<file path="src/rtl/urv_iram_loader.sv">
// Framed byte-stream loader: parses 0xA5-framed WRITE/RUN/HALT commands into
// IRAM port-B word writes and controls the core reset line.
module urv_iram_loader #(
  parameter int unsigned g_size           = 65536,
  parameter int unsigned g_timeout_cycles = 1000000
) (
  input  logic        clk_i,
  input  logic        rst_i,
  input  logic        rx_valid_i,
  input  logic [7:0]  rx_data_i,
  output logic        rx_ready_o,
  output logic        enb_o,
  output logic        web_o,
  output logic [31:0] ab_o,
  output logic [3:0]  bweb_o,
  output logic [31:0] db_o,
  output logic        cpu_rst_o,
  output logic        busy_o,
  output logic        done_o,
  output logic        err_o
);

  localparam logic [31:0] c_mask = 32'(g_size - 1);
  localparam int c_tw = $clog2(g_timeout_cycles + 1);
  localparam logic [c_tw-1:0] c_tmo_last = c_tw'(g_timeout_cycles - 1);

  typedef enum logic [2:0] {
    S_IDLE, S_CMD, S_ADDR, S_LEN, S_DATA, S_CSUM
  } state_t;

  state_t          r_state;
  logic [7:0]      r_cmd;
  logic [7:0]      r_sum;
  logic [31:0]     r_addr;
  logic [15:0]     r_len;
  logic [23:0]     r_word;
  logic [1:0]      r_cnt;
  logic [c_tw-1:0] r_tmo;

  logic       w_acc;
  logic [7:0] w_sum_next;

  assign w_acc      = rx_valid_i & rx_ready_o;
  assign w_sum_next = r_sum + rx_data_i;

  // Frame parser, word assembly, timeout and all registered outputs.
  always_ff @(posedge clk_i or posedge rst_i) begin
    if (rst_i) begin
      r_state    <= S_IDLE;
      r_cmd      <= 8'h00;
      r_sum      <= 8'h00;
      r_addr     <= 32'h0;
      r_len      <= 16'h0;
      r_word     <= 24'h0;
      r_cnt      <= 2'd0;
      r_tmo      <= '0;
      rx_ready_o <= 1'b0;
      enb_o      <= 1'b0;
      web_o      <= 1'b0;
      ab_o       <= 32'h0;
      bweb_o     <= 4'h0;
      db_o       <= 32'h0;
      cpu_rst_o  <= 1'b1;
      busy_o     <= 1'b0;
      done_o     <= 1'b0;
      err_o      <= 1'b0;
    end else begin
      rx_ready_o <= 1'b1;
      enb_o      <= 1'b0;
      web_o      <= 1'b0;
      ab_o       <= 32'h0;
      bweb_o     <= 4'h0;
      db_o       <= 32'h0;
      done_o     <= 1'b0;
      err_o      <= 1'b0;
      if (w_acc) begin
        r_tmo <= '0;
        case (r_state)
          S_IDLE: begin
            if (rx_data_i == 8'hA5) begin
              r_state <= S_CMD;
              busy_o  <= 1'b1;
            end
          end
          S_CMD: begin
            r_sum <= rx_data_i;
            r_cmd <= rx_data_i;
            r_cnt <= 2'd0;
            case (rx_data_i)
              8'h01: begin
                cpu_rst_o <= 1'b1;
                r_state   <= S_ADDR;
              end
              8'h02, 8'h03: r_state <= S_CSUM;
              default: begin
                err_o   <= 1'b1;
                busy_o  <= 1'b0;
                r_state <= S_IDLE;
              end
            endcase
          end
          S_ADDR: begin
            // Bytes shift in from the top; by the 4th byte ADDR0 sits in [15:8].
            r_sum  <= w_sum_next;
            r_addr <= {rx_data_i, r_addr[31:8]};
            r_cnt  <= r_cnt + 2'd1;
            if (r_cnt == 2'd3) begin
              r_cnt <= 2'd0;
              if (r_addr[9:8] != 2'b00) begin
                err_o   <= 1'b1;
                busy_o  <= 1'b0;
                r_state <= S_IDLE;
              end else begin
                r_state <= S_LEN;
              end
            end
          end
          S_LEN: begin
            r_sum <= w_sum_next;
            r_len <= {rx_data_i, r_len[15:8]};
            r_cnt <= r_cnt + 2'd1;
            if (r_cnt == 2'd1) begin
              r_cnt   <= 2'd0;
              r_state <= ({rx_data_i, r_len[15:8]} == 16'h0) ? S_CSUM : S_DATA;
            end
          end
          S_DATA: begin
            r_sum  <= w_sum_next;
            r_word <= {rx_data_i, r_word[23:8]};
            r_cnt  <= r_cnt + 2'd1;
            if (r_cnt == 2'd3) begin
              enb_o  <= 1'b1;
              web_o  <= 1'b1;
              bweb_o <= 4'hF;
              ab_o   <= r_addr & c_mask;
              db_o   <= {rx_data_i, r_word};
              r_addr <= (r_addr + 32'd4) & c_mask;
              r_len  <= r_len - 16'd1;
              if (r_len == 16'd1) begin
                r_state <= S_CSUM;
              end
            end
          end
          S_CSUM: begin
            r_state <= S_IDLE;
            busy_o  <= 1'b0;
            if (rx_data_i == r_sum) begin
              done_o <= 1'b1;
              if (r_cmd == 8'h02) begin
                cpu_rst_o <= 1'b0;
              end else if (r_cmd == 8'h03) begin
                cpu_rst_o <= 1'b1;
              end
            end else begin
              err_o <= 1'b1;
            end
          end
          default: begin
            r_state <= S_IDLE;
            busy_o  <= 1'b0;
          end
        endcase
      end else if (r_state == S_IDLE) begin
        r_tmo <= '0;
      end else if (r_tmo == c_tmo_last) begin
        // Stalled frame: abort; any partially assembled word is dropped.
        r_tmo   <= '0;
        err_o   <= 1'b1;
        busy_o  <= 1'b0;
        r_state <= S_IDLE;
      end else begin
        r_tmo <= r_tmo + 1'b1;
      end
    end
  end

endmodule

</file>
<file path="config.mk">
export PLATFORM = ihp-sg13g2
export DESIGN_NAME = urv_iram_loader
export DESIGN_NICKNAME = d
export VERILOG_FILES = /design/src/rtl/urv_iram_loader.sv
export SDC_FILE = /design/constraint.sdc
export NUM_CORES = 1
export LEC_CHECK = 0
export ABC_AREA = 1
export BUFFER_PORTS_ARGS = -buffer_cell sg13g2_buf_2
export CAP_MARGIN = 40
export CORE_MARGIN = 18
export CORE_UTILIZATION = 45
export CTS_BUF_LIST = sg13g2_buf_4 sg13g2_buf_8 sg13g2_buf_16
export CTS_CLUSTER_SIZE = 8
export DETAILED_ROUTE_END_ITERATION = 6
export GPL_ROUTABILITY_DRIVEN = 0
export PLACE_DENSITY = 0.66
export SLEW_MARGIN = 20
export SYNTH_ARGS = -nofsm -noshare
export SYNTH_HDL_FRONTEND = slang
export SYNTH_SLANG_ARGS = --single-unit
</file>
<file path="constraint.sdc">
create_clock -name clk_i -period 9.8 [get_ports clk_i]
set_clock_uncertainty 0.1 [all_clocks]
set_input_delay 1.96 -clock clk_i [delete_from_list [all_inputs] [get_ports clk_i]]
set_output_delay 1.96 -clock clk_i [all_outputs]
set_load 0.01 [all_outputs]
</file>
# Yosys cells after proc, flatten, opt, wreduce, memory -nomap -nowiden
# Index checks and enable logic that the tools add are counted.
dict set report totals {
  ff_bits 187
  in_bits 11
  out_inout_bits 75
  word_cells 133
}
dict set report op_classes {
  add_sub_neg 5
  n_eq_ne 29
  mux 59
  bitwise 1
  reduce_logical 22
}
# op n
set op_table {}
lappend op_table {{32-bit 2-to-1 mux} 4}
lappend op_table {{16-bit 2-to-1 mux} 4}
lappend op_table {{32-bit case mux with 2 select lines} 1}
lappend op_table {{20-bit 2-to-1 mux} 3}
lappend op_table {{8-bit by 2-bit equality test with 1-bit output, second input constant} 4}
lappend op_table {{16-bit case mux with 2 select lines} 1}
lappend op_table {{1-bit 2-to-1 mux} 25}
lappend op_table {{3-bit 2-to-1 mux} 8}
lappend op_table {{3-bit inequality test, second input constant} 7}
lappend op_table {{20-bit by 1-bit adder with 20-bit output, second input constant} 1}
lappend op_table {{20-bit equality test, second input constant} 1}
lappend op_table {{16-bit by 3-bit adder with 16-bit output, second input constant} 1}
lappend op_table {{16-bit by 1-bit equality test with 1-bit output, second input constant} 1}
lappend op_table {{16-bit zero test} 1}
lappend op_table {{8-bit case mux with 2 select lines} 1}
lappend op_table {{16-bit by 1-bit subtractor with 16-bit output, second input constant} 1}
lappend op_table {{3-bit case mux with 5 select lines} 1}
lappend op_table {{7-bit AND reduction} 2}
lappend op_table {{4-bit 2-to-1 mux} 3}
lappend op_table {{2-bit inequality test, second input constant} 6}
lappend op_table {{2-bit nonzero test} 6}
lappend op_table {{8-bit adder} 1}
lappend op_table {{8-bit by 1-bit equality test with 1-bit output, second input constant} 1}
lappend op_table {{8-bit equality test} 1}
lappend op_table {{21 further kinds} 31}

# Depth between registers and ports, before layout
# Gate-level depths: netlist of run 1.
dict set report depth {
  ltp_word 5
  mapped_depth 17
  mapped_depth_nobuf 16
}

# Worst setup path before layout of run 1
# No wires, ideal clock.
dict set report synth_timing {
  kind {input port to flip-flop}
  from {in rx_data_i[1]}
  to {reg r_sum[7]}
  setup_time_ns 0.119
  t_arrival_ns 3.051
  t_required_ns 9.581
  slack_ns 6.530
  cell_stages 17
  path_buffers 1
  path_cell_list {buf_1 -> xnor2_1 -> nor2_1 -> nor2b_1 -> nand2_1 -> nand3_1 -> nand2_1 -> nand2_1 -> nand2_1 -> nand2_1 -> nand2_1 -> nand2_1 -> nand2_1 -> nand2_1 -> nand3_1 -> nand2_1 -> nand2_1}
}
dict set report synth_via {
  elab_chain_cells 2
}
# element line
set synth_lines {}
lappend synth_lines {{start: declaration} 10} ;# input logic [7:0] rx_data_i,
lappend synth_lines {{8-bit adder} 44} ;# assign w_sum_next = r_sum + rx_data_i;
lappend synth_lines {{8-bit case mux with 2 select lines} 78} ;# case (r_state)
lappend synth_lines {{end signal: assignment} 86} ;# r_sum <= rx_data_i;
lappend synth_lines {{end signal: assignment} 104} ;# r_sum <= w_sum_next;
lappend synth_lines {{end signal: assignment} 119} ;# r_sum <= w_sum_next;
lappend synth_lines {{end: declaration} 33} ;# logic [7:0] r_sum;
# No other way between the ends.
# A chain may end at the register's enable or synchronous reset.

==> results of run 1 <==
==> worst min-delay path: stages, from the launching register on <==
cell      delay, ps
dfrbpq_1        160
inv_1            40
nor2_1           40
==> how the worst max path moves through the flow <==
stage	end	cells past startpoint
2_1_floorplan	ab_o[0]$_DFF_PP0_	1
3_3_place_gp	r_word[17]$_DFFE_PP0P_	7
3_5_place_dp	err_o$_DFF_PP0_	7
4_1_cts	err_o$_DFF_PP0_	7
5_1_grt	busy_o$_DFFE_PP0P_	7
6_report	busy_o$_DFFE_PP0P_	7
==> registers in the layout, summed over array words and instances (netlist names), 2 cells and up <==
signal   count
r_len       16
r_addr      32
db_o        32
r_cmd        8
r_sum        8
r_word      24
ab_o        16
r_state      3
r_cnt        2
r_tmo       20
==> metal layers <==
layer   up-vias  GRT usage (%)
Metal5        -              0
Metal2     2569           17.3
Metal4        0              0
Metal3       73           11.3
Metal1     3137              -
==> final cells by class <==
type	instances	area, um2
clock inverters	7	38.1
tie cells	17	123
multi-input cells	498	4350
clock buffers	49	1500
flip-flops and latches	167	8180
inverters	139	769
fillers	1649	13600
repair buffers	136	1110
==> cell usage in the layout, fill, tap and decap left out, types with 4 or more instances in the layout <==
master / count
dfrbpq_1: 167
inv_1: 145
nor2_1: 118
nand2_1: 104
o21ai_1: 89
buf_2: 69
buf_1: 67
a21oi_1: 48
buf_8: 33
nand3_1: 32
nor3_1: 29
a22oi_1: 22
tielo: 16
buf_16: 16
xnor2_1: 9
nand2b_1: 6
nand4_1: 6
a21o_1: 5
nor4_1: 5
xor2_1: 5
mux2_1: 4
nor3_2: 4
==> stage by stage <==
step / hold WS [ps] / setup WS, ps / util [%] / instance area [um2] / total power, W
global route: 190 / 6490 / 54.3 / 16100 / 0.00169
detailed placement: 169 / 6220 / 49.1 / 14500 / 0.000946
CTS: 174 / 6600 / 54.3 / 16100 / 0.00165
finish: 173 / 6620 / 54.3 / 16100 / 0.00164
global placement: 168 / 6230 / 49.1 / 14500 / 0.000945
floorplan: 156 / 4690 / - / 13800 / 0.000939
==> cell families (layout without fill, tap and decap cells) <==
family | Yosys count | after routing | share of synthesized area (%)
AND/OR/NAND/NOR | 315 | 315 | 18.3
buffers and inverters | 196 | 331 | 8.62
flip-flops | 167 | 167 | 59.6
AO/OA/AOI/OAI | 165 | 165 | 11.4
XOR/XNOR | 14 | 14 | 1.48
multiplexers | 4 | 4 | 0.529
other | 2 | 17 | 0.106
==> power by group <==
group | switching [W] | internal (W) | total (W)
Clock | 0.000219 | 0.000486 | 0.000705
Combinational | 0.0000322 | 0.0000137 | 0.0000459
Sequential | 0.00000311 | 0.000890 | 0.000893
==> flow_summary_export.csv, run 1 <==
group,metric,value,unit
clock_tree,root_buffer,"buf_8",
route,route.metal3.wl,10300,um
power_and_ir_drop,ir_worst_vdd,1500,uV
floorplanning,die_w,211,um
sta,rsz0062_at_grt,"no",
floorplanning,start_util,46.3,%
worst_setup_path,worst_r2r_endpoint,"r_sum[6]$_DFFE_PP0P_",
global_route,grt_max_degree,17,
clock_tree,path_clk_slew,30,ps
clock_tree,cts_setup_buffers,0,
route,wl_metal4,505,um
route,drt-initial-drc-count,261,
sta,period_needed,3180,ps
sta,tightestPinTransition,394,ps
route,routed_wl,22900,um
floorplanning,rows,45,
run_status,status,"finished, violations left",
logic_synthesis,yosys_warnings,1,
sta,report.final.slew_viol_count,0,
global_route,grt_pass1_vias,5980,
final_layout,diodes,0,
clock_tree,htreeDepth,5,
floorplanning,boundaryPins,86,
worst_setup_path,worstSetupPathType,"primary input to asynchronous set/reset pin",
worst_setup_path,worst_setup_path_start_kind,"primary input",
route,wl_per_cell,22.6,um
floorplanning,coreArea,29600,um2
final_layout,areaGrowthSynthToFinish,17.1,%
worst_setup_path,reg2reg_setup_slack,7860,ps
logic_synthesis,yosys.cell_count.top_type,"dfrbpq_1",
route,drt_pass1_iterations,4,
placement,port_buffers,69,
flow_run,max_cap_viol_count,0,
sta,period_share,32.5,%
logic_synthesis,netlist.area_leader.share,59.6,%
global_route,track_usage,6.99,%
sta,fmax,0.314,GHz
clock_tree,post_cts_resized,0,
min_path,min_path_cells,2,
worst_setup_path,cp_common_cell,"buf_1",
sta,hold_violations,0,
min_path,hold_end,"db_o[2]$_DFF_PP0_",
route,route.detailed.drc,0,
route,vias,5779,
sta,final-setup-viol-count,0,
logic_synthesis,syn_avg_cell_area,15.9,um2
clock_tree,cts_buffers,49,
power_and_ir_drop,power.density,102,nW/um2
logic_synthesis,yosysUniqueCellTypes,28,
global_route,grt_pass1_wl,36800,um
worst_setup_path,r2r_cells,10,
clock_tree,clk_path_buf_depth,3,
placement,place.detailed.hpwl,16900,um
worst_setup_path,cp-startpoint,"rst_i",
min_path,hold_path_startpoint,"r_word[2]$_DFFE_PP0P_",
sta,drv_fanout,1,
worst_setup_path,path_buf_inv,7,
worst_setup_path,crit_chain,"buf_2 > inv_1 > buf_1 > buf_1 > buf_1 > buf_1 > buf_1",
floorplanning,die_area,44400,um2
final_layout,nets,1019,
clock_tree,cts_tree,"built",
sta,fin_setup_tns,0,ps
final_layout,layoutNonFillerInstCount,1013,
logic_synthesis,netlist_top_cells_count,"167 x dfrbpq_1, 138 x inv_1, 118 x nor2_1",
power_and_ir_drop,leakagePower,938,nW
min_path,hold_class,"flop to flop",
route,top_layer,"Metal4",
route,drtAntennaViolNets,0,
worst_setup_path,cpLargestDelayFamily,"buffers and inverters",
logic_synthesis,synthTopCellsByArea,"dfrbpq_1 60%, nor2_1 6.2%, o21ai_1 5.9%, nand2_1 5.5%, inv_1 5.5%",
clock_tree,cts_num_sinks,167,
logic_synthesis,synthFlopType,"dfrbpq_1",
worst_setup_path,cp_slowest_stage_delay,260,ps
logic_synthesis,netlist_instances,863,
global_route,antenna_found_initial,0,
worst_setup_path,worstPathRequired,9880,ps
worst_setup_path,arrival,3260,ps
final_layout,drive_gt1_share,12.5,%
global_route,grt-ovfl-total,0,
logic_synthesis,synth_area,13700,um2
logic_synthesis,synth-seq-area-share,59.6,%
route,viasPerCell,5.70,
worst_setup_path,r2r-start,"r_state[0]$_DFFE_PP0P_",
run_status,failed_checks,"fanout limit",
worst_setup_path,endpoint_kind,"asynchronous set/reset pin",
placement,dp.cells,957,
floorplanning,chipHeight,211,um
route,drt-metal2-wl,12100,um
logic_synthesis,synth_seq_cells,167,
logic_synthesis,synth.largest_area_cell,"dfrbpq_1",
clock_tree,clk_latency,370,ps
floorplanning,tap_cells,0,
worst_setup_path,path_max_fanout,8,
sta,timing.slew.headroom,84.3,%
clock_tree,cts_hold_buf,0,
worst_setup_path,crit_path_top_delay_cell,"buf_1",
Note: power is estimated with default switching activity, not from simulation.
==> run 2: changes to the inputs <==
- clock period: 9.8 -> 3 ns (I/O delays scaled with it)
==> flow_summary_export.csv, run 2 (same netlist as run 1, synthesis figures left out) <==
group,metric,value,unit
run_status,status,"finished, violations left",
run_status,failed_checks,"fanout limit",
floorplanning,boundaryPins,86,
floorplanning,coreArea,29600,um2
global_route,antenna_found_initial,0,
route,route.detailed.drc,0,
clock_tree,cts_buffers,49,
route,drt_pass1_iterations,4,
worst_setup_path,arrival,2080,ps
floorplanning,die_area,44400,um2
power_and_ir_drop,intPower,0.00454,W
clock_tree,path_clk_slew,30,ps
final_layout,drive_gt1_share,12.9,%
power_and_ir_drop,ir_worst_vdd,14600,uV
worst_setup_path,endpoint_kind,"flop",
sta,final-setup-viol-count,0,
final_layout,final_cell_mix,"167 x dfrbpq_1, 144 x inv_1, 118 x nor2_1",
global_route,grt_pass1_wl,38300,um
clock_tree,htreeDepth,5,
power_and_ir_drop,switchingPower,0.000842,W
final_layout,final_common_cell,"dfrbpq_1",
worst_setup_path,path_max_fanout,5,
flow_run,max_cap_viol_count,0,
sta,tightestPinTransition,313,ps
global_route,grt-ovfl-total,0,
power_and_ir_drop,p_comb_share,2.9,%
route,drt-initial-drc-count,209,
clock_tree,post_cts_resized,0,
clock_tree,cts_hold_buf,0,
clock_tree,clk_latency,380,ps
sta,period_share,64.7,%
clock_tree,cts_num_sinks,167,
worst_setup_path,worstPathRequired,3140,ps
floorplanning,rows,45,
min_path,hold_class,"flop to flop",
power_and_ir_drop,leakagePower,936,nW
floorplanning,start_util,46.3,%
clock_tree,clk_path_buf_depth,3,
route,wl_per_cell,23.0,um
route,routed_wl,23400,um
placement,port_buffers,69,
worst_setup_path,r2r_cells,11,
floorplanning,chipHeight,211,um
placement,place.detailed.hpwl,17400,um
route,drtAntennaViolNets,0,
worst_setup_path,reg2reg_setup_slack,1060,ps
final_layout,n_fill_cell,1659,
global_route,track_usage,7.15,%
sta,timing.slew.headroom,87.5,%
power_and_ir_drop,seq_power_share,54.2,%
min_path,min_path_cells,2,
clock_tree,cts_tree,"built",
final_layout,nets,1024,
floorplanning,die_w,211,um
power_and_ir_drop,p_sw_share,15.6,%
final_layout,areaGrowthSynthToFinish,17.4,%
sta,hold_violations,0,
final_layout,diodes,0,
global_route,grt_pass1_vias,6238,
route,vias,5797,
floorplanning,tap_cells,0,
sta,fin_setup_tns,0,ps
power_and_ir_drop,power_frac_clock,43.0,%
worst_setup_path,worstSetupPathType,"flop to flop",
power_and_ir_drop,power.density,334,nW/um2
global_route,grt_max_degree,17,
power_and_ir_drop,p_total,0.00538,W
sta,period_needed,1940,ps
route,viasPerCell,5.69,
clock_tree,root_buffer,"buf_8",
clock_tree,cts_setup_buffers,0,
sta,drv_fanout,1,
worst_setup_path,worst_setup_path_start_kind,"flop",
sta,report.final.slew_viol_count,0,
sta,fmax,0.515,GHz
final_layout,reg_top3,"db_o: 32 flops, r_addr: 32 flops, r_word: 24 flops",
sta,rsz0062_at_grt,"no",
## run 2: changes by cell type in the layout (fill, tap and decap cells not counted)
| cell | delta |
|---|---|
| buf_2 | +3 |
| buf_1 | +2 |
| inv_1 | -1 |
| inv_2 | +1 |
## run 2: path summary, 6_finish.rpt
check,start,end
max in group asynchronous,rst_i,done_o$_DFF_PP0_
setup / recovery,r_tmo[2]$_DFF_PP0_,r_tmo[19]$_DFF_PP0_
min in group asynchronous,rst_i,ab_o[3]$_DFF_PP0_
hold / removal,r_addr[27]$_DFFE_PP0P_,r_addr[19]$_DFFE_PP0P_
setup reg to reg,r_tmo[2]$_DFF_PP0_,r_tmo[19]$_DFF_PP0_
hold reg to reg,r_addr[27]$_DFFE_PP0P_,r_addr[19]$_DFFE_PP0P_
## run 2: routing by layer
layer / vias to the layer above / routed length [um] / global-route usage, %
Metal2: 2574 / 12500 / 17.4
Metal4: 0 / 337 / 0.0798
Metal1: 3164 / - / -
Metal5: - / 0 / 0
Metal3: 59 / 10600 / 11.7
## run 2: layout make-up
class,count,area [um2],share of cell area [%]
clock buffer,49,1500,9.33
inverter,139,771,4.78
clock inverter,7,38.1,0.236
multi-input combinational,498,4350,27.0
timing repair buffer,141,1150,7.16
tie,17,123,0.765
sequential,167,8180,50.7
## run 2: critical path, cell delays in order (launching register included)
cell      delay (ps)
dfrbpq_1         240
inv_8             40
nor3_2           140
nand4_1          210
nor3_2           180
nand3_1          180
nor3_2           160
nand3_1          170
nor3_2           170
nand2_1          120
nand2_1           60
a21oi_2           50
## run 2: metrics by stage
step	util (%)	setup WS, ps	std cells	hold slack [ps]	instance area [um2]
2_1_floorplan	-	646	878	156	13800
3_3_place_gp	49.2	904	962	169	14600
3_5_place_dp	49.2	874	962	169	14600
4_1_cts	54.4	1040	1018	165	16100
5_1_grt	54.4	769	1018	105	16100
6_report	54.4	1060	1018	162	16100
## run 2: power groups by stage
stage | clock [W] | combinational, W | sequential, W
3_3_place_gp | 0 | 0.000151 | 0.00294
2_1_floorplan | 0 | 0.000107 | 0.00294
4_1_cts | 0.00234 | 0.000154 | 0.00292
6_report | 0.00231 | 0.000154 | 0.00292
5_1_grt | 0.00244 | 0.000174 | 0.00292
3_5_place_dp | 0 | 0.000152 | 0.00294
==> run 3: changes to the inputs <==
- PLACE_DENSITY: 0.66 -> 0.68
- clock period: 3 -> 1.61 ns (I/O delays scaled with it)
==> flow_summary_export.csv, run 3 (same netlist as run 1, synthesis figures left out) <==
group,metric,value,unit
run_status,status,"finished, violations left",
run_status,failed_checks,"fanout limit",
final_layout,nets,1084,
floorplanning,die_w,211,um
worst_setup_path,worstSetupPathType,"flop to flop",
sta,timing.slew.headroom,91.1,%
worst_setup_path,worst_setup_path_start_kind,"flop",
power_and_ir_drop,power.density,598,nW/um2
floorplanning,die_area,44400,um2
clock_tree,htreeDepth,5,
final_layout,diodes,0,
worst_setup_path,worstPathRequired,1760,ps
route,viasPerCell,5.59,
worst_setup_path,endpoint_kind,"flop",
clock_tree,path_clk_slew,30,ps
sta,rsz0062_at_grt,"yes",
global_route,antenna_found_initial,0,
global_route,grt_max_degree,17,
min_path,hold_class,"primary input to flop",
final_layout,fin_area,16800,um2
clock_tree,root_buffer,"buf_8",
global_route,track_usage,7.28,%
sta,report.final.slew_viol_count,0,
route,drt_pass1_iterations,4,
route,routed_wl,24200,um
final_layout,final_common_cell,"dfrbpq_1",
floorplanning,start_util,46.3,%
sta,tightestPinTransition,223,ps
global_route,grt-ovfl-total,0,
route,vias,6035,
final_layout,final_cell_mix,"165 x dfrbpq_1, 143 x inv_1, 109 x nor2_1",
clock_tree,clk_path_buf_depth,3,
final_layout,drive_gt1_share,16.3,%
global_route,grt_pass1_wl,38300,um
final_layout,reg_top3,"db_o: 32 flops, r_addr: 32 flops, r_word: 24 flops",
floorplanning,chipHeight,211,um
worst_setup_path,path_max_fanout,4,
sta,fmax,0.630,GHz
sta,drv_fanout,1,
worst_setup_path,arrival,1730,ps
placement,placed_area,15000,um2
route,drt-initial-drc-count,288,
final_layout,n_fill_cell,1608,
sta,period_needed,1590,ps
sta,period_share,98.6,%
sta,final-setup-viol-count,0,
clock_tree,cts_tree,"built",
power_and_ir_drop,ir_worst_vdd,14900,uV
sta,setup_slack,23.3,ps
route,wl_per_cell,22.5,um
route,route.detailed.drc,0,
route,drtAntennaViolNets,0,
floorplanning,tap_cells,0,
clock_tree,cts_buffers,49,
placement,place.detailed.hpwl,18100,um
floorplanning,rows,45,
placement,dp_slack,-61.6,ps
sta,hold_violations,0,
clock_tree,cts_num_sinks,167,
floorplanning,coreArea,29600,um2
clock_tree,clk_latency,370,ps
sta,fin_setup_tns,0,ps
floorplanning,boundaryPins,86,
flow_run,max_cap_viol_count,0,
global_route,grt_pass1_vias,6323,
final_layout,areaGrowthSynthToFinish,22.1,%
placement,port_buffers,69,
power_and_ir_drop,leakagePower,909,nW
## run 3: power by group
group          internal, W  switching (W)
Combinational    0.0000959       0.000201
Clock              0.00296        0.00134
Sequential         0.00542      0.0000184
Total              0.00847        0.00156
## run 3: path summary, 6_finish.rpt
path	startpoint	cells after the start	slack, ps	endpoint
min reg2reg	r_addr[1]$_DFFE_PP0P_	2	180	ab_o[1]$_DFF_PP0_
max reg2reg	r_tmo[1]$_DFF_PP0_	11	20	r_tmo[17]$_DFF_PP0_
min in group asynchronous	rst_i	3	210	r_word[1]$_DFFE_PP0P_
max in group asynchronous	rst_i	5	830	ab_o[1]$_DFF_PP0_
max	r_tmo[1]$_DFF_PP0_	11	20	r_tmo[17]$_DFF_PP0_
min	rx_data_i[7]	3	110	r_addr[31]$_DFFE_PP0P_
## run 3: final cells by class
type / count / area (um2) / area share [%]
Multi-Input combinational cell: 498 / 4430 / 26.4
Timing Repair Buffer: 201 / 1700 / 10.1
Inverter: 139 / 778 / 4.64
Clock inverter: 8 / 43.5 / 0.260
Clock buffer: 49 / 1500 / 8.97
Tie cell: 17 / 123 / 0.736
Sequential cell: 167 / 8180 / 48.8
## run 3: repair_timing
action / CTS / global route
setup endpoints to repair: 1 / 67
gates resized for setup: 2 / 27
hold buffers: 0 / 0
setup buffers: 2 / 15
pin swaps: 2 / 9
## run 3: stage by stage
| stage | std cells | power, W | hold slack (ps) | utilization (%) |
|---|---|---|---|---|
| after floorplan | 878 | 0.00568 | 147 | - |
| after global placement | 1008 | 0.00577 | 156 | 50.6 |
| after detailed placement | 1008 | 0.00577 | 155 | 50.6 |
| after CTS | 1067 | 0.0101 | 100 | 55.9 |
| after global routing | 1079 | 0.0103 | 105 | 56.6 |
| final | 1079 | 0.0100 | 106 | 56.6 |
## run 3: worst max-delay path, cell delays in order, from the launching register on
cell and delay [ps]:
dfrbpq_1 180, nand2_2 70, nor3_2 100, nand4_1 170
nor3_2 110, nand3_1 120, nor3_2 100, nand3_1 130
nor3_2 140, buf_2 120, o21ai_1 50, nor2_1 60
## run 3: routing by layer
metal   wire length [um]  vias up  track usage (%)
Metal3             10800       73             11.9
Metal4               446        2           0.0598
Metal2             13000     2676             17.8
Metal5                 2        -                0
Metal1                 -     3284                -
